This design was run with modified .lib files in place of the original ASAP7 PDK's. Gate delays, capacitances and power were changed (see the excerpt below), so these are not the results of the original ASAP7. The PDK's .lef, .gds and wire RC files are unchanged.

### src/rtl/stream_align_pkg.sv
// Shared sizing helpers and types for the stream_align receive-side aligner.
// The skew monitor is built only when STREAM_ALIGN_SKEW_MON_EN is defined.
package stream_align_pkg;

    localparam int unsigned SA_DEPTH = 16;

    function automatic int unsigned ptr_w(input int unsigned depth);
        return $clog2(depth);
    endfunction

    function automatic bit is_pow2(input int unsigned depth);
        return (depth >= 2) && ((depth & (depth - 1)) == 0);
    endfunction

    localparam bit SA_DEPTH_POW2 = is_pow2(SA_DEPTH);

    // Occupancy of a default-depth buffer, 0..SA_DEPTH inclusive.
    typedef logic [ptr_w(SA_DEPTH):0] cnt_t;

endpackage

### src/rtl/align_fifo.sv
// Register-array FIFO holding one stream while it waits for its partner.
// Push on a full buffer is accepted only when a pop happens in the same cycle.
module align_fifo
    import stream_align_pkg::*;
#(
    parameter int unsigned WIDTH = 32,
    parameter int unsigned DEPTH = SA_DEPTH,
    parameter bit          POW2  = 1'b1
) (
    input  logic                    clk,
    input  logic                    rst_n,
    input  logic                    flush_i,
    input  logic                    push_i,
    input  logic [WIDTH-1:0]        data_i,
    input  logic                    pop_i,
    output logic [WIDTH-1:0]        head_o,
    output logic [ptr_w(DEPTH):0]   count_o,
    output logic                    full_o
);

    localparam int unsigned PW = ptr_w(DEPTH);
    localparam int unsigned CW = PW + 1;

    logic [WIDTH-1:0] mem_q [DEPTH];
    logic [PW-1:0]    wr_ptr_q, wr_ptr_d;
    logic [PW-1:0]    rd_ptr_q, rd_ptr_d;
    logic [CW-1:0]    count_q, count_d;
    logic             push_ok, pop_ok;

    function automatic logic [PW-1:0] ptr_inc(input logic [PW-1:0] p);
        if (POW2) begin
            return p + 1'b1;
        end
        return (p == PW'(DEPTH - 1)) ? '0 : p + 1'b1;
    endfunction

    assign full_o  = (count_q == CW'(DEPTH));
    assign pop_ok  = pop_i && !flush_i && (count_q != '0);
    assign push_ok = push_i && !flush_i && (!full_o || pop_ok);

    always_comb begin
        // NOTE: every variable gets a default first so no path infers a latch.
        wr_ptr_d = wr_ptr_q;
        rd_ptr_d = rd_ptr_q;
        count_d  = count_q;
        if (flush_i) begin
            wr_ptr_d = '0;
            rd_ptr_d = '0;
            count_d  = '0;
        end else begin
            if (push_ok) wr_ptr_d = ptr_inc(wr_ptr_q);
            if (pop_ok)  rd_ptr_d = ptr_inc(rd_ptr_q);
            case ({push_ok, pop_ok})
                2'b10:   count_d = count_q + 1'b1;
                2'b01:   count_d = count_q - 1'b1;
                default: count_d = count_q;
            endcase
        end
    end

    // NOTE: sequential state uses non-blocking assignments so all registers update together.
    always_ff @(posedge clk or negedge rst_n) begin
        if (!rst_n) begin
            wr_ptr_q <= '0;
            rd_ptr_q <= '0;
            count_q  <= '0;
        end else begin
            wr_ptr_q <= wr_ptr_d;
            rd_ptr_q <= rd_ptr_d;
            count_q  <= count_d;
        end
    end

    // NOTE: storage is not reset; an entry is only read after it has been written.
    always_ff @(posedge clk) begin
        if (push_ok) begin
            mem_q[wr_ptr_q] <= data_i;
        end
    end

    assign head_o  = mem_q[rd_ptr_q];
    assign count_o = count_q;

endmodule

### src/rtl/stream_align.sv
// Pairs two valid-tagged streams of differing latency into time-aligned A/B samples.
// Define STREAM_ALIGN_SKEW_MON_EN to register count_a - count_b on the skew output.
module stream_align
    import stream_align_pkg::*;
#(
    parameter int unsigned WIDTH_A = 32,
    parameter int unsigned WIDTH_B = 32,
    parameter int unsigned DEPTH   = SA_DEPTH
) (
    input  logic                          clk,
    input  logic                          rst_n,
    input  logic                          flush,
    input  logic                          a_valid,
    input  logic [WIDTH_A-1:0]            a_data,
    input  logic                          b_valid,
    input  logic [WIDTH_B-1:0]            b_data,
    output logic                          out_valid,
    output logic [WIDTH_A-1:0]            out_a,
    output logic [WIDTH_B-1:0]            out_b,
    output logic                          ovf_a,
    output logic                          ovf_b,
    output logic signed [ptr_w(DEPTH)+1:0] skew
);

    localparam int unsigned CW         = ptr_w(DEPTH) + 1;
    localparam bit          DEPTH_POW2 = is_pow2(DEPTH);

    logic [CW-1:0]      count_a, count_b;
    logic               full_a, full_b;
    logic [WIDTH_A-1:0] head_a;
    logic [WIDTH_B-1:0] head_b;
    logic               pop, drop_a, drop_b;

    logic               out_valid_q, out_valid_d;
    logic [WIDTH_A-1:0] out_a_q, out_a_d;
    logic [WIDTH_B-1:0] out_b_q, out_b_d;
    logic               ovf_a_q, ovf_a_d;
    logic               ovf_b_q, ovf_b_d;

    // Pop decision looks only at registered counts, giving a two-cycle minimum latency.
    assign pop    = !flush && (count_a != '0) && (count_b != '0);
    assign drop_a = a_valid && full_a && !pop && !flush;
    assign drop_b = b_valid && full_b && !pop && !flush;

    align_fifo #(
        .WIDTH (WIDTH_A),
        .DEPTH (DEPTH),
        .POW2  (DEPTH_POW2)
    ) u_fifo_a (
        .clk     (clk),
        .rst_n   (rst_n),
        .flush_i (flush),
        .push_i  (a_valid),
        .data_i  (a_data),
        .pop_i   (pop),
        .head_o  (head_a),
        .count_o (count_a),
        .full_o  (full_a)
    );

    align_fifo #(
        .WIDTH (WIDTH_B),
        .DEPTH (DEPTH),
        .POW2  (DEPTH_POW2)
    ) u_fifo_b (
        .clk     (clk),
        .rst_n   (rst_n),
        .flush_i (flush),
        .push_i  (b_valid),
        .data_i  (b_data),
        .pop_i   (pop),
        .head_o  (head_b),
        .count_o (count_b),
        .full_o  (full_b)
    );

    always_comb begin
        out_valid_d = pop;
        out_a_d     = pop ? head_a : out_a_q;
        out_b_d     = pop ? head_b : out_b_q;
        ovf_a_d     = flush ? 1'b0 : (ovf_a_q | drop_a);
        ovf_b_d     = flush ? 1'b0 : (ovf_b_q | drop_b);
    end

    always_ff @(posedge clk or negedge rst_n) begin
        if (!rst_n) begin
            out_valid_q <= 1'b0;
            out_a_q     <= '0;
            out_b_q     <= '0;
            ovf_a_q     <= 1'b0;
            ovf_b_q     <= 1'b0;
        end else begin
            out_valid_q <= out_valid_d;
            out_a_q     <= out_a_d;
            out_b_q     <= out_b_d;
            ovf_a_q     <= ovf_a_d;
            ovf_b_q     <= ovf_b_d;
        end
    end

    assign out_valid = out_valid_q;
    assign out_a     = out_a_q;
    assign out_b     = out_b_q;
    assign ovf_a     = ovf_a_q;
    assign ovf_b     = ovf_b_q;

`ifdef STREAM_ALIGN_SKEW_MON_EN
    logic signed [CW:0] skew_q, skew_d;

    always_comb begin
        skew_d = flush ? '0 : ($signed({1'b0, count_a}) - $signed({1'b0, count_b}));
    end

    always_ff @(posedge clk or negedge rst_n) begin
        if (!rst_n) begin
            skew_q <= '0;
        end else begin
            skew_q <= skew_d;
        end
    end

    assign skew = skew_q;
`else
    assign skew = '0;
`endif

endmodule

### config.mk
export PLATFORM = asap7
export DESIGN_NAME = stream_align
export DESIGN_NICKNAME = d
export VERILOG_FILES = /design/src/rtl/stream_align_pkg.sv /design/src/rtl/align_fifo.sv /design/src/rtl/stream_align.sv
export SDC_FILE = /design/constraint.sdc
export NUM_CORES = 1
export LEC_CHECK = 0
export BC_NLDM_LIB_FILES = /design/modified/asap7sc7p5t_AO_RVT_FF_nldm_211120.lib /design/modified/asap7sc7p5t_INVBUF_RVT_FF_nldm_220122.lib /design/modified/asap7sc7p5t_OA_RVT_FF_nldm_211120.lib /design/modified/asap7sc7p5t_SIMPLE_RVT_FF_nldm_211120.lib /design/modified/asap7sc7p5t_SEQ_RVT_FF_nldm_220123.lib
export BUFFER_PORTS_ARGS = -buffer_cell BUFx2_ASAP7_75t_R
export CORE_ASPECT_RATIO = 1.4
export CORE_MARGIN = 1
export CORE_UTILIZATION = 57
export CORNER = BC
export CTS_CLUSTER_DIAMETER = 25
export CTS_CLUSTER_SIZE = 20
export DETAILED_ROUTE_END_ITERATION = 10
export PLACE_DENSITY = 0.82
export SLEW_MARGIN = 30
export SYNTH_ARGS = -nofsm -noshare
export SYNTH_HDL_FRONTEND = slang
export SYNTH_SLANG_ARGS = --single-unit
### constraint.sdc
# times in ps, capacitances in fF
create_clock -name clk -period 351 [get_ports clk]
set_input_delay 17.55 -clock clk [delete_from_list [all_inputs] [get_ports clk]]
set_output_delay 17.55 -clock clk [all_outputs]
set_load 10 [all_outputs]
### asap7_excerpts/config.mk
# Some lines of asap7/config.mk
# The design's config.mk overrides what is set with ?=.
export DONT_USE_CELLS          = *x1p*_ASAP7* *xp*_ASAP7*
export DONT_USE_CELLS          += SDF* ICG*
export IO_PLACER_H             ?= M4
export IO_PLACER_V             ?= M5
export PLACE_DENSITY ?= 0.60
export MIN_ROUTING_LAYER       ?= M2
export MIN_CLK_ROUTING_LAYER   ?= M4
export MAX_ROUTING_LAYER       ?= M7
### asap7_excerpts/tech.lef
# Some lines of asap7/lef/asap7_tech_1x_201209.lef
LAYER M1
  TYPE ROUTING ;
  DIRECTION VERTICAL ;
  PITCH 0.036 ;
  WIDTH 0.018 ;
END M1
LAYER M2
  TYPE ROUTING ;
  DIRECTION HORIZONTAL ;
  WIDTH 0.018 ;
  PITCH 0.045 0.036 ;
END M2
LAYER M3
  TYPE ROUTING ;
  DIRECTION VERTICAL ;
  PITCH 0.036 ;
  WIDTH 0.018 ;
END M3
LAYER M4
  TYPE ROUTING ;
  DIRECTION HORIZONTAL ;
  PITCH 0.048 ;
  WIDTH 0.024 ;
END M4
LAYER M5
  TYPE ROUTING ;
  DIRECTION VERTICAL ;
  PITCH 0.048 ;
  WIDTH 0.024 ;
END M5
LAYER M6
  TYPE ROUTING ;
  DIRECTION HORIZONTAL ;
  PITCH 0.064 ;
  WIDTH 0.032 ;
END M6
LAYER M7
  TYPE ROUTING ;
  DIRECTION VERTICAL ;
  PITCH 0.064 ;
  WIDTH 0.032 ;
  TYPE ROUTING ;
  DIRECTION VERTICAL ;
END M7
# Some lines of asap7/lef/asap7sc7p5t_28_R_1x_220121a.lef
SITE asap7sc7p5t
  CLASS CORE ;
  SIZE 0.054 BY 0.270 ;
END asap7sc7p5t
### asap7_excerpts/setRC.tcl
# Some lines of asap7/setRC.tcl
# Resistance in kohm and capacitance in fF, per um of wire. Final timing uses extracted values instead.
set_layer_rc -layer M2 -resistance 4.62311E-02 -capacitance 1.84542E-01
set_layer_rc -layer M3 -resistance 3.63251E-02 -capacitance 1.53955E-01
set_layer_rc -layer M4 -resistance 2.03083E-02 -capacitance 1.89434E-01
set_layer_rc -layer M5 -resistance 1.93005E-02 -capacitance 1.71593E-01
set_layer_rc -layer M6 -resistance 1.18619E-02 -capacitance 1.76146E-01
set_layer_rc -layer M7 -resistance 1.25311E-02 -capacitance 1.47030E-01
set_wire_rc -signal -resistance 3.23151E-02 -capacitance 1.73323E-01
set_wire_rc -clock -resistance 5.13971E-02 -capacitance 1.44549E-01
### asap7_excerpts/modified/cells.lib
/* modified .lib (not the original values) */
/* An excerpt, not the whole library; the values are the modified ones that the flow read. It holds,
   for a selection of cell families, the type with the most instances after synthesis of run 1. Some
   cells of the worst setup path after synthesis of run 1 are included. Some of that path's arcs
   have their delay table, with only the index points near the path's slews and loads. Where several
   tables fit an arc's edges, the slowest sets its delay; tables that set no delay on this path are
   left out. The other tables are samples, cut to their first index points. Units and nominal
   conditions, the same in each file, are given once. Everything else is left out. */
/* /design/modified/asap7sc7p5t_AO_RVT_FF_nldm_211120.lib (modified) */
library (asap7sc7p5t_AO_RVT_FF_nldm_211120) {
  delay_model : table_lookup;
  capacitive_load_unit (1,ff);
  leakage_power_unit : "1pW";
  time_unit : "1ps";
  voltage_unit : "1V";
  input_threshold_pct_fall : 50;
  input_threshold_pct_rise : 50;
  nom_voltage : 0.77;
  output_threshold_pct_fall : 50;
  output_threshold_pct_rise : 50;
  slew_lower_threshold_pct_fall : 10;
  slew_lower_threshold_pct_rise : 10;
  slew_upper_threshold_pct_fall : 90;
  slew_upper_threshold_pct_rise : 90;
  lu_table_template (delay_template_7x7_x1) {
    variable_1 : input_net_transition;
    variable_2 : total_output_net_capacitance;
  }
  cell (AO21x1_ASAP7_75t_R) {
    area : 0.08748;
    leakage_power () {
      value : 89.3965;
    }
    pin (Y) {
      direction : output;
      function : "(A1 * A2) + (B)";
      max_capacitance : 46.08;
    }
    pin (A1) {
      direction : input;
      capacitance : 0.620008;
    }
    pin (A2) {
      direction : input;
      capacitance : 0.634173;
    }
    pin (B) {
      direction : input;
      capacitance : 0.634463;
    }
  }
  cell (AO22x1_ASAP7_75t_R) {
    area : 0.13122;
    pin (Y) {
      direction : output;
      function : "(A1 * A2) + (B1 * B2)";
      max_capacitance : 46.08;
      timing () {
        related_pin : "B2";
        timing_sense : positive_unate;
        timing_type : combinational;
        when : "(!A1 * A2 * B1)";
        cell_rise (delay_template_7x7_x1) {
          index_1 ("5, 10");
          index_2 ("0.72, 1.44");
          values ( \
            "16.9353, 19.752", \
            "18.589, 21.4086" \
          );
        }
      }
    }
    pin (A1) {
      direction : input;
      capacitance : 0.415121;
    }
    pin (A2) {
      direction : input;
      capacitance : 0.451093;
    }
    pin (B1) {
      direction : input;
      capacitance : 0.439486;
    }
    pin (B2) {
      direction : input;
      capacitance : 0.466129;
    }
  }
}
/* /design/modified/asap7sc7p5t_INVBUF_RVT_FF_nldm_220122.lib (modified) */
library (asap7sc7p5t_INVBUF_RVT_FF_nldm_211120) {
  lu_table_template (delay_template_7x7_x1) {
    variable_1 : input_net_transition;
    variable_2 : total_output_net_capacitance;
  }
  cell (BUFx2_ASAP7_75t_R) {
    area : 0.0729;
    leakage_power () {
      value : 53.0569;
    }
    pin (Y) {
      direction : output;
      function : "A";
      max_capacitance : 92.16;
      timing () {
        related_pin : "A";
        timing_sense : positive_unate;
        timing_type : combinational;
        cell_fall (delay_template_7x7_x1) {
          index_1 ("10, 20");
          index_2 ("2.88, 5.76");
          values ( \
            "25.1778, 30.7057", \
            "29.7539, 35.2857" \
          );
        }
      }
    }
    pin (A) {
      direction : input;
      capacitance : 0.403929;
    }
  }
  cell (INVx1_ASAP7_75t_R) {
    area : 0.04374;
    leakage_power () {
      value : 28.7023;
    }
    pin (Y) {
      direction : output;
      function : "!A";
      max_capacitance : 46.08;
      timing () {
        related_pin : "A";
        timing_sense : negative_unate;
        timing_type : combinational;
        cell_rise (delay_template_7x7_x1) {
          index_1 ("5, 10, 20");
          index_2 ("0.72, 1.44");
          values ( \
            "7.67061, 10.5873", \
            "9.85347, 13.0709", \
            "12.9426, 17.2164" \
          );
        }
      }
    }
    pin (A) {
      direction : input;
      capacitance : 0.64953;
    }
  }
}
/* /design/modified/asap7sc7p5t_OA_RVT_FF_nldm_211120.lib (modified) */
library (asap7sc7p5t_OA_RVT_FF_nldm_211120) {
  lu_table_template (delay_template_7x7_x1) {
    variable_1 : input_net_transition;
    variable_2 : total_output_net_capacitance;
  }
  power_lut_template (power_template_7x7_x1) {
    variable_1 : input_transition_time;
    variable_2 : total_output_net_capacitance;
  }
  cell (OA21x2_ASAP7_75t_R) {
    area : 0.10206;
    leakage_power () {
      value : 107.738;
    }
    pin (Y) {
      direction : output;
      function : "(A1 * B) + (A2 * B)";
      max_capacitance : 92.16;
      timing () {
        related_pin : "A1";
        timing_sense : positive_unate;
        timing_type : combinational;
        cell_rise (delay_template_7x7_x1) {
          index_1 ("5, 10, 20");
          index_2 ("1.44, 2.88, 5.76");
          values ( \
            "13.7287, 15.95, 19.7548", \
            "15.0115, 17.2333, 21.0352", \
            "17.471, 19.6699, 23.4641" \
          );
        }
      }
      internal_power () {
        related_pin : "B";
        when : "(!A1 * A2)";
        rise_power (power_template_7x7_x1) {
          index_1 ("5, 10, 20");
          index_2 ("1.44, 2.88");
          values ( \
            "0.2211, 0.231332", \
            "0.215092, 0.224645", \
            "0.210249, 0.217085" \
          );
        }
      }
    }
    pin (A1) {
      direction : input;
      capacitance : 0.51942;
    }
    pin (A2) {
      direction : input;
      capacitance : 0.544732;
    }
    pin (B) {
      direction : input;
      capacitance : 0.53451;
    }
  }
}
/* /design/modified/asap7sc7p5t_SIMPLE_RVT_FF_nldm_211120.lib (modified) */
library (asap7sc7p5t_SIMPLE_RVT_FF_nldm_250407) {
  lu_table_template (delay_template_7x7) {
    variable_1 : input_net_transition;
    variable_2 : total_output_net_capacitance;
  }
  power_lut_template (power_template_7x7) {
    variable_1 : input_transition_time;
    variable_2 : total_output_net_capacitance;
  }
  cell (AND2x2_ASAP7_75t_R) {
    area : 0.08748;
    cell_leakage_power : 99.6146;
    leakage_power () {
      value : 99.6146;
    }
    pin (Y) {
      direction : output;
      function : "(A * B)";
      max_capacitance : 92.16;
      timing () {
        related_pin : "B";
        timing_sense : positive_unate;
        timing_type : combinational;
        cell_rise (delay_template_7x7) {
          index_1 ("10, 20");
          index_2 ("1.44, 2.88, 5.76");
          values ( \
            "20.1693, 23.32, 28.7776", \
            "23.5292, 26.6782, 32.1618" \
          );
        }
      }
    }
    pin (A) {
      direction : input;
      capacitance : 0.497664;
    }
    pin (B) {
      direction : input;
      capacitance : 0.50777;
    }
  }
  cell (FAx1_ASAP7_75t_R) {
    area : 0.20412;
    cell_leakage_power : 170.153;
    leakage_power () {
      value : 170.153;
    }
    pin (CON) {
      direction : output;
      function : "(!A * !B) + (!A * !CI) + (!B * !CI)";
      max_capacitance : 46.08;
      timing () {
        related_pin : "CI";
        timing_sense : negative_unate;
        timing_type : combinational;
        when : "(!A * B)";
        cell_rise (delay_template_7x7) {
          index_1 ("10, 20, 40");
          index_2 ("1.44, 2.88");
          values ( \
            "22.9452, 32.2484", \
            "26.6835, 35.9963", \
            "33.8765, 43.7432" \
          );
        }
      }
    }
    pin (SN) {
      direction : output;
      function : "(A * B * !CI) + (A * !B * CI) + (!A * B * CI) + (!A * !B * !CI)";
      max_capacitance : 46.08;
    }
    pin (A) {
      direction : input;
      capacitance : 1.51203;
    }
    pin (B) {
      direction : input;
      capacitance : 1.65907;
    }
    pin (CI) {
      direction : input;
      capacitance : 1.22195;
    }
  }
  cell (NAND2x1_ASAP7_75t_R) {
    area : 0.08748;
    cell_leakage_power : 44.5439;
    leakage_power () {
      value : 44.5439;
    }
    pin (Y) {
      direction : output;
      function : "(!A) + (!B)";
      max_capacitance : 46.08;
      timing () {
        related_pin : "A";
        timing_sense : negative_unate;
        timing_type : combinational;
        cell_rise (delay_template_7x7) {
          index_1 ("5, 10");
          index_2 ("0.72, 1.44, 2.88");
          values ( \
            "11.6324, 14.6358, 20.474", \
            "14.091, 17.1123, 22.9902" \
          );
        }
      }
      internal_power () {
        related_pin : "B";
        rise_power (power_template_7x7) {
          index_1 ("5, 10, 20");
          index_2 ("0.72, 1.44, 2.88");
          values ( \
            "0.3341, 0.365279, 0.393807", \
            "0.304719, 0.33177, 0.363234", \
            "0.294332, 0.310515, 0.332225" \
          );
        }
      }
    }
    pin (A) {
      direction : input;
      capacitance : 1.00345;
    }
    pin (B) {
      direction : input;
      capacitance : 1.00491;
    }
  }
  cell (NOR3x1_ASAP7_75t_R) {
    area : 0.16038;
    cell_leakage_power : 46.0624;
    leakage_power () {
      value : 46.0624;
    }
    pin (Y) {
      direction : output;
      function : "(!A * !B * !C)";
      max_capacitance : 46.08;
      timing () {
        related_pin : "A";
        timing_sense : negative_unate;
        timing_type : combinational;
        cell_rise (delay_template_7x7) {
          index_1 ("5, 10");
          index_2 ("0.72, 1.44, 2.88");
          values ( \
            "9.75816, 12.7605, 18.5323", \
            "11.74, 14.7826, 20.5706" \
          );
        }
      }
    }
    pin (A) {
      direction : input;
      capacitance : 1.42088;
    }
    pin (B) {
      direction : input;
      capacitance : 1.38253;
    }
    pin (C) {
      direction : input;
      capacitance : 1.34363;
    }
  }
  cell (OR2x2_ASAP7_75t_R) {
    area : 0.08748;
    cell_leakage_power : 121.751;
    leakage_power () {
      value : 121.751;
    }
    pin (Y) {
      direction : output;
      function : "(A) + (B)";
      max_capacitance : 92.16;
    }
    pin (A) {
      direction : input;
      capacitance : 0.390401;
    }
    pin (B) {
      direction : input;
      capacitance : 0.388989;
    }
  }
  cell (OR4x1_ASAP7_75t_R) {
    area : 0.10206;
    pin (Y) {
      direction : output;
      function : "(A) + (B) + (C) + (D)";
      max_capacitance : 46.08;
      timing () {
        related_pin : "C";
        timing_sense : positive_unate;
        timing_type : combinational;
        cell_fall (delay_template_7x7) {
          index_1 ("20, 40");
          index_2 ("0.72, 1.44");
          values ( \
            "35.1427, 38.7819", \
            "38.9212, 42.6979" \
          );
        }
      }
    }
    pin (A) {
      direction : input;
      capacitance : 0.446712;
    }
    pin (B) {
      direction : input;
      capacitance : 0.417279;
    }
    pin (C) {
      direction : input;
      capacitance : 0.416387;
    }
    pin (D) {
      direction : input;
      capacitance : 0.428701;
    }
  }
  cell (TIEHIx1_ASAP7_75t_R) {
    area : 0.04374;
    cell_leakage_power : 1.02052;
    leakage_power () {
      value : 1.02052;
    }
    pin (H) {
      direction : output;
      function : "1";
    }
  }
  cell (XOR2x2_ASAP7_75t_R) {
    area : 0.16038;
    cell_leakage_power : 141.948;
    leakage_power () {
      value : 141.948;
    }
    pin (Y) {
      direction : output;
      function : "(A * !B) + (!A * B)";
      max_capacitance : 92.16;
      timing () {
        related_pin : "A";
        timing_sense : non_unate;
        timing_type : combinational;
        cell_rise (delay_template_7x7) {
          index_1 ("20, 40");
          index_2 ("1.44, 2.88, 5.76");
          values ( \
            "39.4032, 43.1687, 49.5658", \
            "44.8857, 48.6214, 55.0021" \
          );
        }
      }
    }
    pin (A) {
      direction : input;
      capacitance : 0.975909;
    }
    pin (B) {
      direction : input;
      capacitance : 1.06011;
    }
  }
}
/* /design/modified/asap7sc7p5t_SEQ_RVT_FF_nldm_220123.lib (modified) */
library (asap7sc7p5t_SEQ_RVT_FF_nldm_220123) {
  lu_table_template (delay_template_7x7) {
    variable_1 : input_net_transition;
    variable_2 : total_output_net_capacitance;
  }
  power_lut_template (passive_power_template_7x1) {
    variable_1 : input_transition_time;
  }
  cell (DFFASRHQNx1_ASAP7_75t_R) {
    area : 0.37908;
    pin (QN) {
      direction : output;
      function : "IQN";
      max_capacitance : 46.08;
      timing () {
        related_pin : "CLK";
        timing_sense : non_unate;
        timing_type : rising_edge;
        cell_fall (delay_template_7x7) {
          index_1 ("5, 10");
          index_2 ("1.44, 2.88, 5.76");
          values ( \
            "63.4919, 73.4079, 88.5321", \
            "65.9053, 75.8224, 90.9421" \
          );
        }
      }
    }
    pin (CLK) {
      direction : input;
      capacitance : 0.407553;
    }
    pin (D) {
      direction : input;
      capacitance : 0.504977;
    }
    pin (RESETN) {
      direction : input;
      capacitance : 0.650356;
    }
    pin (SETN) {
      direction : input;
      capacitance : 0.943213;
    }
    ff (IQN,IQNN) {
      clear : "!SETN";
      clocked_on : "CLK";
      next_state : "!D";
      preset : "!RESETN";
    }
  }
  cell (DFFHQNx1_ASAP7_75t_R) {
    area : 0.2916;
    leakage_power () {
      value : 114.53;
    }
    pin (QN) {
      direction : output;
      function : "IQN";
      max_capacitance : 46.08;
    }
    pin (CLK) {
      direction : input;
      capacitance : 0.422828;
      internal_power () {
        when : "(!D * !QN)";
        fall_power (passive_power_template_7x1) {
          index_1 ("5, 10, 20");
          values ( \
            "0.883225, 0.876096, 0.86975" \
          );
        }
      }
    }
    pin (D) {
      direction : input;
      capacitance : 0.503293;
    }
    ff (IQN,IQNN) {
      clocked_on : "CLK";
      next_state : "!D";
    }
  }
}
Results with the modified .lib:
# Use of the excerpt's cells after synthesis of run 1

Cells by type:

| cell                          | count | area of all instances (um^2) |
|---|---|---|
| NAND2x1                       | 1048  | 91.679 |
| DFFHQNx1                      | 1024  | 298.598 |
| OA21x2                        | 979   | 99.917 |
| AO21x1                        | 550   | 48.114 |
| AND2x2                        | 454   | 39.716 |
| BUFx2                         | 447   | 32.586 |
| INVx1                         | 95    | 4.155 |
| DFFASRHQNx1                   | 93    | 35.254 |
| AO22x1                        | 87    | 11.416 |
| OR2x2                         | 74    | 6.474 |
| NOR3x1                        | 67    | 10.745 |
| OR4x1                         | 21    | 2.143 |
| FAx1                          | 4     | 0.816 |
| XOR2x2                        | 4     | 0.642 |
| TIEHIx1                       | 1     | 0.044 |
| types not in the excerpt (27) | 585   | 72.244 |
| total                         | 5533  | 754.544 |

# Cell delays on the worst setup path before layout of run 1

No wires, ideal clock.

Kind: reg2reg
Launch clock arrival: 0.0 ps

Arc by arc:

| cell        | timing arc | transitions | slew at the input (ps) | load capacitance (fF) | arc delay (ps) |
|---|---|---|---|---|---|
| DFFASRHQNx1 | CLK->QN    | rise->fall  | 0.0                    | 5.08                  | 82.5 |
| AND5x2      | C->Y       | fall->fall  | 58.4                   | 5.82                  | 49.4 |
| OR4x1       | C->Y       | fall->fall  | 23.7                   | 0.40                  | 34.2 |
| BUFx2       | A->Y       | fall->fall  | 10.9                   | 4.33                  | 28.3 |
| FAx1        | CI->CON    | fall->rise  | 20.3                   | 2.63                  | 34.5 |
| FAx1        | B->CON     | rise->fall  | 65.4                   | 0.98                  | 31.3 |
| XOR2x2      | A->Y       | fall->rise  | 38.0                   | 1.43                  | 44.3 |
| AND2x2      | B->Y       | rise->rise  | 13.6                   | 0.47                  | 19.2 |
| AO22x1      | B2->Y      | rise->rise  | 7.2                    | 0.50                  | 16.8 |

Arrival: 340.7 ps
Required time: 327.7 ps
Slack: -13.0 ps

Results with the modified .lib:
==> PnR_summary.wiki, run 1 <==
{| class="wikitable"
! Metric !! Value
|-
| Combinational family with the most area after synthesis || compound AO/OA/AOI/OAI gates
|-
| Number of placed cells counting well taps || 5813
|-
| Leading area contributor after synthesis || DFFHQNx1
|-
| Root buffer cell || BUFx16f
|-
| Maximum clock path buffer count || 3
|-
| Number of sinks on the clock net || 1117
|-
| Worst-margin pin slew || 177 ps
|-
| Number of placed I/O pins || about 140
|-
| Critical path start-end classification || flip-flop to flip-flop
|-
| Count of pins over their slew limit || 0
|-
| Worst Path Required || 428 ps
|-
| Hold violation count in the final report || 0
|-
| Leading post-synthesis cells by instance count || NAND2x1 (1048), DFFHQNx1 (1024), OA21x2 (979)
|-
| Share of synthesized flip-flops with an asynchronous set or reset || 8.33%
|-
| Start of the worst register-to-register path || u_fifo_b.rd_ptr_q[0]$_DFFE_PN0P_
|-
| Kind of launch point of the worst setup path || flip-flop
|-
| Final critical path time including I/O delays and setup || about 350 ps
|-
| Drc violations || 0
|-
| Detailed-route wire length || 16.0 mm
|-
| Share of the synthesized area in compound gates (AO/OA/AOI/OAI) || 26.7%
|-
| Synth top area share || between 30% and 40%
|-
| Area fraction in and, or, nand and nor cells after synthesis || between 20% and 30%
|-
| Ratio of cells with drive above 1 in the final layout || 42.7%
|-
| End-of-flow core utilization || ~62%
|-
| Die outline width || 32.7 microns
|-
| Portion of the post-synthesis area used by sequential elements || 44.2%
|-
| Combined global-route utilization of all metal layers || approximately an eighth
|-
| Maximum number of pins on one net before global-route repair || 64
|-
| First-pass GRT wire length || 24.6 mm
|-
| Post-synthesis adder-cell area fraction || 0.108%
|-
| Via Count || 50100
|-
| Prevailing post-synth register cell || DFFHQNx1
|-
| Max_slew headroom || 44.8%
|-
| Xor-xnor portion of the synthesized cell area || less than 1%
|-
| Worst-path fanout max || 62
|-
| Hold-critical path endpoint || u_fifo_a.mem_q[4][20]$_DFFE_PP_
|-
| Hold-critical path depth || 5
|-
| Number of warnings printed during yosys synthesis || 1
|-
| Cell count of the worst reg-to-reg path || 6
|-
| Count leader, synth || NAND2x1
|-
| Crit path launch || u_fifo_b.rd_ptr_q[0]$_DFFE_PN0P_
|-
| Pwr/cell area || between 20000 and 25000 nW/um^2
|-
| Later-pin clock latency in the skew report || 104 ps
|-
| GPL Wtd Cong || 0.568
|-
| Timing-limited maximum frequency || 2860 MHz
|-
| Hold/Removal Path Class || input port to flip-flop
|-
| Cell count after synthesis || 5533
|-
| Data arrival time at the worst-slack endpoint || 426 ps
|-
| Number of inserted diodes || 0
|-
| Share of the clock period used by the worst path || 99.5%
|-
| H-tree lvl count || 2
|-
| Via count normalized by instance count || 7.99
|-
| Initial standard-cell utilization of the core || a little under three fifths
|-
| Reg2reg end || out_b[2]$_DFFE_PN0P_
|-
| VDD IR max || 9.33 mV
|-
| Mean Syn Cell Area || around 0.14 sq um
|-
| Core Footprint || 1320 sq um
|-
| Count of input and output buffers || 135
|-
| Post-detailed-route wirelength per cell || 2.55 microns
|-
| Number of buffers created by CTS || 61
|-
| Largest cells by area after synthesis || DFFHQNx1 (40%), OA21x2 (13%), NAND2x1 (12%)
|-
| Worst-case register-to-register setup slack || 2 ps
|-
| Reg clk slew, reported paths || 18 ps
|-
| First-iteration detailed-routing DRC count || 807
|-
| Worst Setup End Kind || flip-flop
|-
| Area of the mapped netlist || 755 sq um
|-
| Area of the die || 1480 sq um
|-
| HPWL Detailed || between 10 and 15 mm
|-
| Leakage Power || around 450 nW
|-
| Hold Startpoint || a_data[20]
|-
| Sequential cell area || 334 sq um
|-
| CTS tree || done
|-
| Maximum clock skew at final layout || 11.1 ps
|-
| Row cnt || around 160
|-
| Distinct cell type count of the synthesized netlist || 42
|-
| Setup violations, final || 0
|-
| Net count of the finished layout || 5900
|-
| Worst slack on hold paths || about 13 ps
|-
| Area Growth Syn to Fin || 8.21%
|-
| Vias in the first global route || 46200
|-
| Area used by multi-input combinational logic || 372 sq um
|-
| Max_cap viols || 0
|-
| Antenna-violating nets left || 0
|-
| Run status || completed
|-
| Leftover overflow at the end of global routing || 0
|-
| Height of the die || 45.0 microns
|-
| Final Non-Filler Cells || 6267
|-
| Count of filler cells inserted in the layout || 6181
|-
| Register bit total from synthesis || 1117
|-
| Length of the first detailed-routing pass in iterations || 4
|}
==> flip-flops by register name, summed over array words and instances (netlist names) <==
register / cells
u_fifo_a.wr_ptr_q: 4
u_fifo_b.wr_ptr_q: 4
ovf_a: 1
u_fifo_a.mem_q: 512
u_fifo_b.mem_q: 512
out_valid: 1
u_fifo_a.count_o: 5
u_fifo_b.count_o: 5
ovf_b: 1
u_fifo_a.rd_ptr_q: 4
out_a: 32
u_fifo_b.rd_ptr_q: 4
out_b: 32
==> report_power, final <==
group	switching (W)	leakage [nW]	internal (W)
Sequential	0.000579	113	0.00737
Clock	0.00141	18.0	0.00224
Combinational	0.00229	323	0.00313
==> cells in the final DEF, fill, tap and decap left out, types with 2 or more instances in the layout <==
cell type	n
NOR3x1	66
NAND2x1	1048
AO22x1	87
BUFx2	505
XOR2x2	4
OAI21x1	3
OA211x2	76
OR5x2	2
TIELOx1	6
OA21x2	979
NOR2x2	4
NOR2x1	57
INVx3	2
AND3x1	76
AND5x2	2
FAx1	4
DFFASRHQNx1	93
AOI21x1	29
OR3x1	8
XNOR2x2	3
OA31x2	64
AND4x1	8
AND2x2	454
OR3x2	19
OR4x2	10
BUFx24	56
OR4x1	11
BUFx3	136
AOI22x1	102
AO21x1	550
DFFHQNx1	1024
OR2x2	74
BUFx6f	102
NOR3x2	2
INVx1	93
BUFx16f	5
INVx2	2
TIEHIx1	93
==> through the flow <==
stage	instance area [sq um]	setup WS, ps	TNS, ps	total power (W)
finish	816	1.89	0	0.0170
global route	816	-1.57	-4.59	0.0174
CTS	815	2.54	0	0.0170
detailed placement	761	6.11	0	0.0134
global placement	761	6.73	0	0.0134
floorplan	759	0.691	0	0.0128
==> metal layers <==
| metal | global-route usage (%) | vias to the layer above | wire length, microns |
|---|---|---|---|
| M1 | - | 18900 | - |
| M6 | 0 | 0 | 0 |
| M4 | 1.90 | 198 | 1480 |
| M7 | 0 | - | 0 |
| M5 | 1.63 | 0 | 254 |
| M2 | 27.6 | 28200 | 5360 |
| M3 | 29.8 | 2815 | 8850 |
==> layout make-up <==
class	count	area share, %
multi-input cells	3748	45.5
tie cells	99	0.530
clock inverters	3	0.0964
flip-flops and latches	1117	40.9
inverters	97	0.534
repair buffers	703	7.45
well taps	398	1.42
clock buffers	102	3.56
==> how the worst max path moves through the flow <==
stage                                      end  depth (start not counted)
2_1_floorplan  u_fifo_a.count_o[3]$_DFFE_PN0P_                          8
3_3_place_gp   u_fifo_b.count_o[3]$_DFFE_PN0P_                          8
3_5_place_dp   u_fifo_b.count_o[3]$_DFFE_PN0P_                          8
4_1_cts        u_fifo_b.count_o[3]$_DFFE_PN0P_                          8
5_1_grt                  out_a[19]$_DFFE_PN0P_                          6
6_report                  out_b[2]$_DFFE_PN0P_                          6
==> cell families (layout without fill, tap and decap cells) <==
kind of cell    Yosys count  in the layout
compound gates         1893           1893
simple gates           1844           1844
flops                  1117           1117
buf+inv                 666            905
xor+xnor                  7              7
fa+ha+maj                 4              4
other cells               2             99
==> worst max-delay path, stage by stage, from the launching register on <==
cell and delay (ps):
DFFASRHQNx1 102, INVx3 28, BUFx6f 46, AO21x1 37
AO22x1 25, NOR3x1 21, OA31x2 25
==> timing repair <==
action | CTS | global route
hold buffers | 330 | 0
gates resized for setup | 0 | 4
setup endpoints to repair | 0 | 14
hold endpoints to repair | 1134 | 0
setup buffers | 0 | 19
Power figures use the tool's default switching activity.
==> inputs of run 2 (changes only) <==
Settings changed: CELL_PAD_IN_SITES_DETAIL_PLACEMENT set to 1, CELL_PAD_IN_SITES_GLOBAL_PLACEMENT set to 1, CORE_UTILIZATION 57 to 46, PLACE_DENSITY 0.82 to 0.81.
Results with the modified .lib:
==> PnR_summary.wiki, run 2 (synthesis results as in run 1) <==
{| class="wikitable"
! Metric !! Value
|-
| Area of the die || approximately 1800 sq um
|-
| Critical Path, Cell by Cell || BUFx6f > AND2x2 > AO21x1 > AO22x1 > NOR3x1 > OA31x2
|-
| Worst-path fanout max || 69
|-
| Count of pins over their slew limit || 0
|-
| Reg2reg end || out_b[1]$_DFFE_PN0P_
|-
| Count of filler cells inserted in the layout || between 10000 and 15000
|-
| Setup violations, final || 0
|-
| Core Footprint || about 1600 sq um
|-
| Power share of the clock group || between 20 and 25%
|-
| GPL Wtd Cong || 0.564
|-
| Row cnt || around 180
|-
| Timing-limited maximum frequency || 2860 MHz
|-
| Hold-critical path depth || 6
|-
| Number of buffers created by CTS || 61
|-
| Cell with the biggest individual delay on the critical path || DFFASRHQNx1
|-
| Detailed-route wire length || 17.6 mm
|-
| Regs by FF count || u_fifo_a.mem_q: 512 flops, u_fifo_b.mem_q: 512 flops
|-
| Hold/Removal Path Class || input port to flip-flop
|-
| CTS tree || done
|-
| Hold Startpoint || a_valid
|-
| Most frequent standard cell in the layout excluding fill and tap cells || NAND2x1
|-
| Reg clk slew, reported paths || 19 ps
|-
| Net switching power || ~0.0043 W
|-
| Number of placed cells counting well taps || 5864
|-
| First-pass GRT wire length || 26.6 mm
|-
| Hold violation count in the final report || 0
|-
| Buffers plus inverters on the worst setup path || 1
|-
| Maximum clock skew at final layout || 12.0 ps
|-
| Cell type group with the largest total delay on the critical path || flip-flops
|-
| Via Count || 49800
|-
| Via count normalized by instance count || 7.90
|-
| Number of placed I/O pins || about 140
|-
| Post-detailed-route wirelength per cell || 2.79 microns
|-
| Maximum number of pins on one net before global-route repair || 70
|-
| H-tree lvl count || 2
|-
| First-iteration detailed-routing DRC count || ~780
|-
| Critical path start-end classification || flip-flop to flip-flop
|-
| Drc violations || 0
|-
| Unrepaired setup endpoints after global routing || yes
|-
| Worst Path Required || 435 ps
|-
| Part of the total power dissipated in sequential elements || 46.5%
|-
| Vias in the first global route || 47000
|-
| HPWL Detailed || 11.3 mm
|-
| Critical path depth || 6
|-
| Kind of launch point of the worst setup path || flip-flop
|-
| Highest-count cells in the layout ignoring fill and taps || NAND2x1 (1048), DFFHQNx1 (1024), OA21x2 (979)
|-
| Cell count of the worst reg-to-reg path || 6
|-
| Max_slew headroom || 50.9%
|-
| Share of the clock period used by the worst path || 99.7%
|-
| Die outline width || between 30 and 40 microns
|-
| Hold-critical path endpoint || ovf_a$_DFF_PN0_
|-
| Start of the worst register-to-register path || u_fifo_b.rd_ptr_q[0]$_DFFE_PN0P_
|-
| VDD IR max || 8.19 mV
|-
| M3 Usage GRT || a little over a quarter
|-
| Run status || completed
|-
| Leftover overflow at the end of global routing || 0
|-
| Count of input and output buffers || 135
|-
| Maximum clock path buffer count || 3
|-
| Global routing M2 resource utilization || 24.8%
|-
| Length of the first detailed-routing pass in iterations || 4
|-
| Final critical path time including I/O delays and setup || 350 ps
|-
| Net count of the finished layout || approximately 5900
|-
| Later-pin clock latency in the skew report || 105 ps
|-
| Final Non-Filler Cells || 6302
|-
| Root buffer cell || BUFx16f
|-
| Share of total power in combinational logic || 32.0%
|-
| Antenna-violating nets left || 0
|-
| Number of sinks on the clock net || 1117
|-
| Area used by multi-input combinational logic || 372 sq um
|-
| Data arrival time at the worst-slack endpoint || between 400 and 500 ps
|-
| Max_cap viols || 0
|-
| Worst Setup End Kind || flip-flop
|-
| End-of-flow core utilization || between 50 and 60%
|-
| Height of the die || 49.9 microns
|-
| Combined global-route utilization of all metal layers || between 10% and 20%
|-
| Number of inserted diodes || 0
|-
| Ratio of cells with drive above 1 in the final layout || 42.6%
|-
| Pwr/cell area || 20900 nW/um^2
|-
| Area Growth Syn to Fin || 8.33%
|-
| Internal Pwr Total || 0.0128 W
|-
| Worst-margin pin slew || 157 ps
|-
| Layer with the highest usage || M3
|-
| Grt M4 use || 1.39%
|-
| Sequential cell area || 334 sq um
|-
| Worst-case register-to-register setup slack || 1 ps
|-
| Sw Share || 25.4%
|-
| Max incr delay on CP || approximately 100 ps
|-
| Initial standard-cell utilization of the core || 46.2%
|-
| Leakage Power || ~450 nW
|}
-- run 2: cell count changes in the layout (fill, tap and decap cells not counted), sizes merged --
| cell | change |
|---|---|
| AND3 | +1 |
| INV | +1 |
| BUF | -12 |
-- run 2: per-layer routing --
| layer | share of wire [%] | wire length (microns) | vias up |
|---|---|---|---|
| M4 | 6.1 | 1060 | 184 |
| M3 | 55 | 9730 | 1910 |
| M5 | 1.6 | 281 | 4 |
| M6 | 0 | 0 | 2 |
| M1 | - | - | 18900 |
| M2 | 37 | 6480 | 28800 |
| M7 | 0.0057 | 1 | - |
-- run 2: repair_timing --
item	in CTS	in global routing
resized for setup	0	3
endpoints found under the setup margin	1	12
endpoints found under the hold margin	1134	0
setup buffers	1	0
cloned	0	1
hold buffers	334	0
pin swaps	1	4
-- run 2: cell type report --
cell class	instances	area share, %
well taps	443	1.58
clock buffers	98	3.52
inverters	97	0.533
repair buffers	695	7.39
tie cells	99	0.530
multi-input cells	3749	45.5
clock inverters	4	0.128
flip-flops and latches	1117	40.8
-- run 2: worst reg2reg max path, stage delays in order, from the launching register on --
cell and delay (ps):
DFFASRHQNx1 100, BUFx6f 49, AND2x2 95, AO21x1 18, AO22x1 23, NOR3x1 19, OA31x2 25
-- run 2: power by group through the flow --
stage / clock network (W) / logic (W) / registers [W]
2_1_floorplan: 0 / 0.00475 / 0.00808
3_3_place_gp: 0 / 0.00530 / 0.00815
3_5_place_dp: 0 / 0.00535 / 0.00816
4_1_cts: 0.00370 / 0.00547 / 0.00795
5_1_grt: 0.00383 / 0.00567 / 0.00799
6_report: 0.00367 / 0.00548 / 0.00795
-- run 2: metrics by stage --
| stage | hold slack, ps | setup TNS [ps] | instance area (sq um) | worst slack (ps) | power [W] |
|---|---|---|---|---|---|
| 4_1_cts | 0.0795 | 0 | 817 | 2.24 | 0.0171 |
| 2_1_floorplan | -8.99 | 0 | 759 | 0.691 | 0.0128 |
| 6_report | 9.75 | 0 | 817 | 1.07 | 0.0171 |
| 3_5_place_dp | 27.0 | 0 | 763 | 7.99 | 0.0135 |
| 5_1_grt | 4.39 | -5.52 | 817 | -3.15 | 0.0175 |
| 3_3_place_gp | 29.8 | 0 | 763 | 10.5 | 0.0135 |
-- run 2: how the worst max path moves through the flow --
stage,from,endpoint,slack [ps]
floorplan,u_fifo_a.count_o[1]$_DFFE_PN0P_,u_fifo_a.count_o[3]$_DFFE_PN0P_,0.7
global placement,u_fifo_b.count_o[3]$_DFFE_PN0P_,u_fifo_a.count_o[3]$_DFFE_PN0P_,11
detailed placement,u_fifo_a.count_o[3]$_DFFE_PN0P_,u_fifo_a.count_o[3]$_DFFE_PN0P_,8
CTS,u_fifo_b.count_o[3]$_DFFE_PN0P_,u_fifo_a.count_o[3]$_DFFE_PN0P_,2
global route,u_fifo_a.count_o[2]$_DFFE_PN0P_,u_fifo_b.count_o[3]$_DFFE_PN0P_,-3
finish,u_fifo_b.rd_ptr_q[0]$_DFFE_PN0P_,out_b[1]$_DFFE_PN0P_,1
==> inputs of run 3 (changes only) <==
Settings changed: MAX_ROUTING_LAYER set to M5, SKIP_CTS_REPAIR_TIMING set to 1.
Results with the modified .lib:
==> PnR_summary.wiki, run 3 (synthesis results as in run 1) <==
{| class="wikitable"
! Metric !! Value
|-
| Run status || completed
|-
| Via Count || 49400
|-
| Worst-case register-to-register setup slack || 5 ps
|-
| Worst-margin pin slew || 195 ps
|-
| Leakage Power || 454 nW
|-
| Highest-count cells in the layout ignoring fill and taps || NAND2x1 (1048), DFFHQNx1 (1024), OA21x2 (979)
|-
| Setup violations, final || 0
|-
| Kind of launch point of the worst setup path || flip-flop
|-
| Net count of the finished layout || between 5000 and 6000
|-
| Worst Setup End Kind || flip-flop
|-
| Hold-critical path endpoint || u_fifo_a.mem_q[2][0]$_DFFE_PP_
|-
| Count of input and output buffers || 135
|-
| Ratio of cells with drive above 1 in the final layout || 42.5%
|-
| First-pass GRT wire length || 26.1 mm
|-
| Reg2reg end || u_fifo_a.count_o[3]$_DFFE_PN0P_
|-
| Number of inserted diodes || 0
|-
| Hold violation count in the final report || 0
|-
| Count of filler cells inserted in the layout || 10200
|-
| Number of sinks on the clock net || about 1100
|-
| End-of-flow core utilization || 50.0%
|-
| Length of the first detailed-routing pass in iterations || 4
|-
| Hold-critical path depth || 5
|-
| H-tree lvl count || 2
|-
| Initial standard-cell utilization of the core || 46.2%
|-
| Cell count of the worst reg-to-reg path || 7
|-
| Most frequent standard cell in the layout excluding fill and tap cells || NAND2x1
|-
| First-iteration detailed-routing DRC count || 854
|-
| Max_cap viols || 0
|-
| Leftover overflow at the end of global routing || 0
|-
| Final Non-Filler Cells || approximately 6300
|-
| Count of pins over their slew limit || 0
|-
| GPL Wtd Cong || 0.610
|-
| Core Footprint || roughly 1600 sq um
|-
| Critical path start-end classification || flip-flop to flip-flop
|-
| Final critical path time including I/O delays and setup || 346 ps
|-
| Combined global-route utilization of all metal layers || 14.7%
|-
| Height of the die || about 50 microns
|-
| Data arrival time at the worst-slack endpoint || 432 ps
|-
| Area Growth Syn to Fin || 8.33%
|-
| Start of the worst register-to-register path || u_fifo_b.count_o[4]$_DFFE_PN0P_
|-
| Pwr/cell area || 21000 nW/um^2
|-
| Number of placed I/O pins || 142
|-
| VDD IR max || between 7 and 8 mV
|-
| Hold Startpoint || a_data[0]
|-
| Number of buffers created by CTS || 61
|-
| Share of the clock period used by the worst path || 98.4%
|-
| Maximum clock skew at final layout || 11.6 ps
|-
| Via count normalized by instance count || 7.85
|-
| Root buffer cell || BUFx16f
|-
| Timing-limited maximum frequency || around 2900 MHz
|-
| Number of placed cells counting well taps || 5873
|-
| Hold/Removal Path Class || input port to flip-flop
|-
| Area used by multi-input combinational logic || 372 sq um
|-
| Row cnt || 177
|-
| Antenna-violating nets left || 0
|-
| Drc violations || 0
|-
| Vias in the first global route || 46100
|-
| Post-detailed-route wirelength per cell || 2.80 microns
|-
| CTS tree || done
|-
| Post-place setup slack || 7.02 ps
|-
| HPWL Detailed || roughly 11 mm
|-
| Worst slack on hold paths || 6.53 ps
|-
| Area of the die || 1810 sq um
|-
| Regs by FF count || u_fifo_a.mem_q: 512 flops, u_fifo_b.mem_q: 512 flops
|-
| Die outline width || 36.2 microns
|-
| Sequential cell area || 334 sq um
|-
| Worst-path fanout max || 5
|-
| Max_slew headroom || about 39%
|-
| Detailed-route wire length || around 18 mm
|-
| Maximum number of pins on one net before global-route repair || 53
|-
| Later-pin clock latency in the skew report || around 110 ps
|-
| Setup slack of the critical path after layout || between 5 and 6 ps
|-
| Maximum clock path buffer count || 3
|-
| Reg clk slew, reported paths || 20 ps
|-
| Worst Path Required || ~440 ps
|}
[run 3: final cells by class]
class / instances / area share [%]
multi-input cells: 3748 / 45.5
flip-flops and latches: 1117 / 40.8
repair buffers: 682 / 7.38
clock buffers: 101 / 3.55
well taps: 443 / 1.58
inverters: 97 / 0.533
tie cells: 99 / 0.530
clock inverters: 4 / 0.121
[run 3: routing by layer]
| metal | vias up | track usage [%] | routed length, microns |
|---|---|---|---|
| M3 | 1801 | 26.3 | 9770 |
| M1 | 18900 | - | - |
| M6 | 0 | - | 0 |
| M2 | 28500 | 24.1 | 6440 |
| M7 | - | - | 0 |
| M5 | 0 | 1.81 | 341 |
| M4 | 221 | 1.80 | 1050 |
[run 3: stage by stage]
stage / power [W] / cell area [sq um] / setup TNS, ps
floorplan: 0.0128 / 759 / 0
finish: 0.0171 / 817 / 0
CTS: 0.0170 / 794 / 0
global placement: 0.0135 / 764 / 0
detailed placement: 0.0135 / 764 / 0
global route: 0.0175 / 817 / -9.46
[run 3: worst max path at each step]
stage | from | endpoint | slack [ps] | cells past startpoint
4_1_cts | u_fifo_b.count_o[2]$_DFFE_PN0P_ | u_fifo_a.count_o[3]$_DFFE_PN0P_ | 5 | 7
3_5_place_dp | u_fifo_a.count_o[2]$_DFFE_PN0P_ | u_fifo_a.count_o[3]$_DFFE_PN0P_ | 7 | 7
3_3_place_gp | u_fifo_a.count_o[3]$_DFFE_PN0P_ | u_fifo_a.count_o[3]$_DFFE_PN0P_ | 10 | 7
6_report | u_fifo_b.count_o[4]$_DFFE_PN0P_ | u_fifo_a.count_o[3]$_DFFE_PN0P_ | 5 | 7
2_1_floorplan | u_fifo_a.count_o[1]$_DFFE_PN0P_ | u_fifo_a.count_o[3]$_DFFE_PN0P_ | 0.7 | 8
5_1_grt | u_fifo_b.count_o[2]$_DFFE_PN0P_ | u_fifo_b.mem_q[1][2]$_DFFE_PP_ | -2 | 7
[run 3: where the power goes]
| part | switching (W) | leakage, nW | internal, W |
|---|---|---|---|
| Clock | 0.00144 | 18.2 | 0.00225 |
| Combinational | 0.00234 | 323 | 0.00315 |
| Sequential | 0.000581 | 113 | 0.00737 |
[run 3: critical path, stage by stage (launching register included)]
cell	delay, ps
DFFASRHQNx1	79
AND5x2	41
OR4x2	52
FAx1	40
FAx1	31
XOR2x2	48
AND2x2	20
AO22x1	17
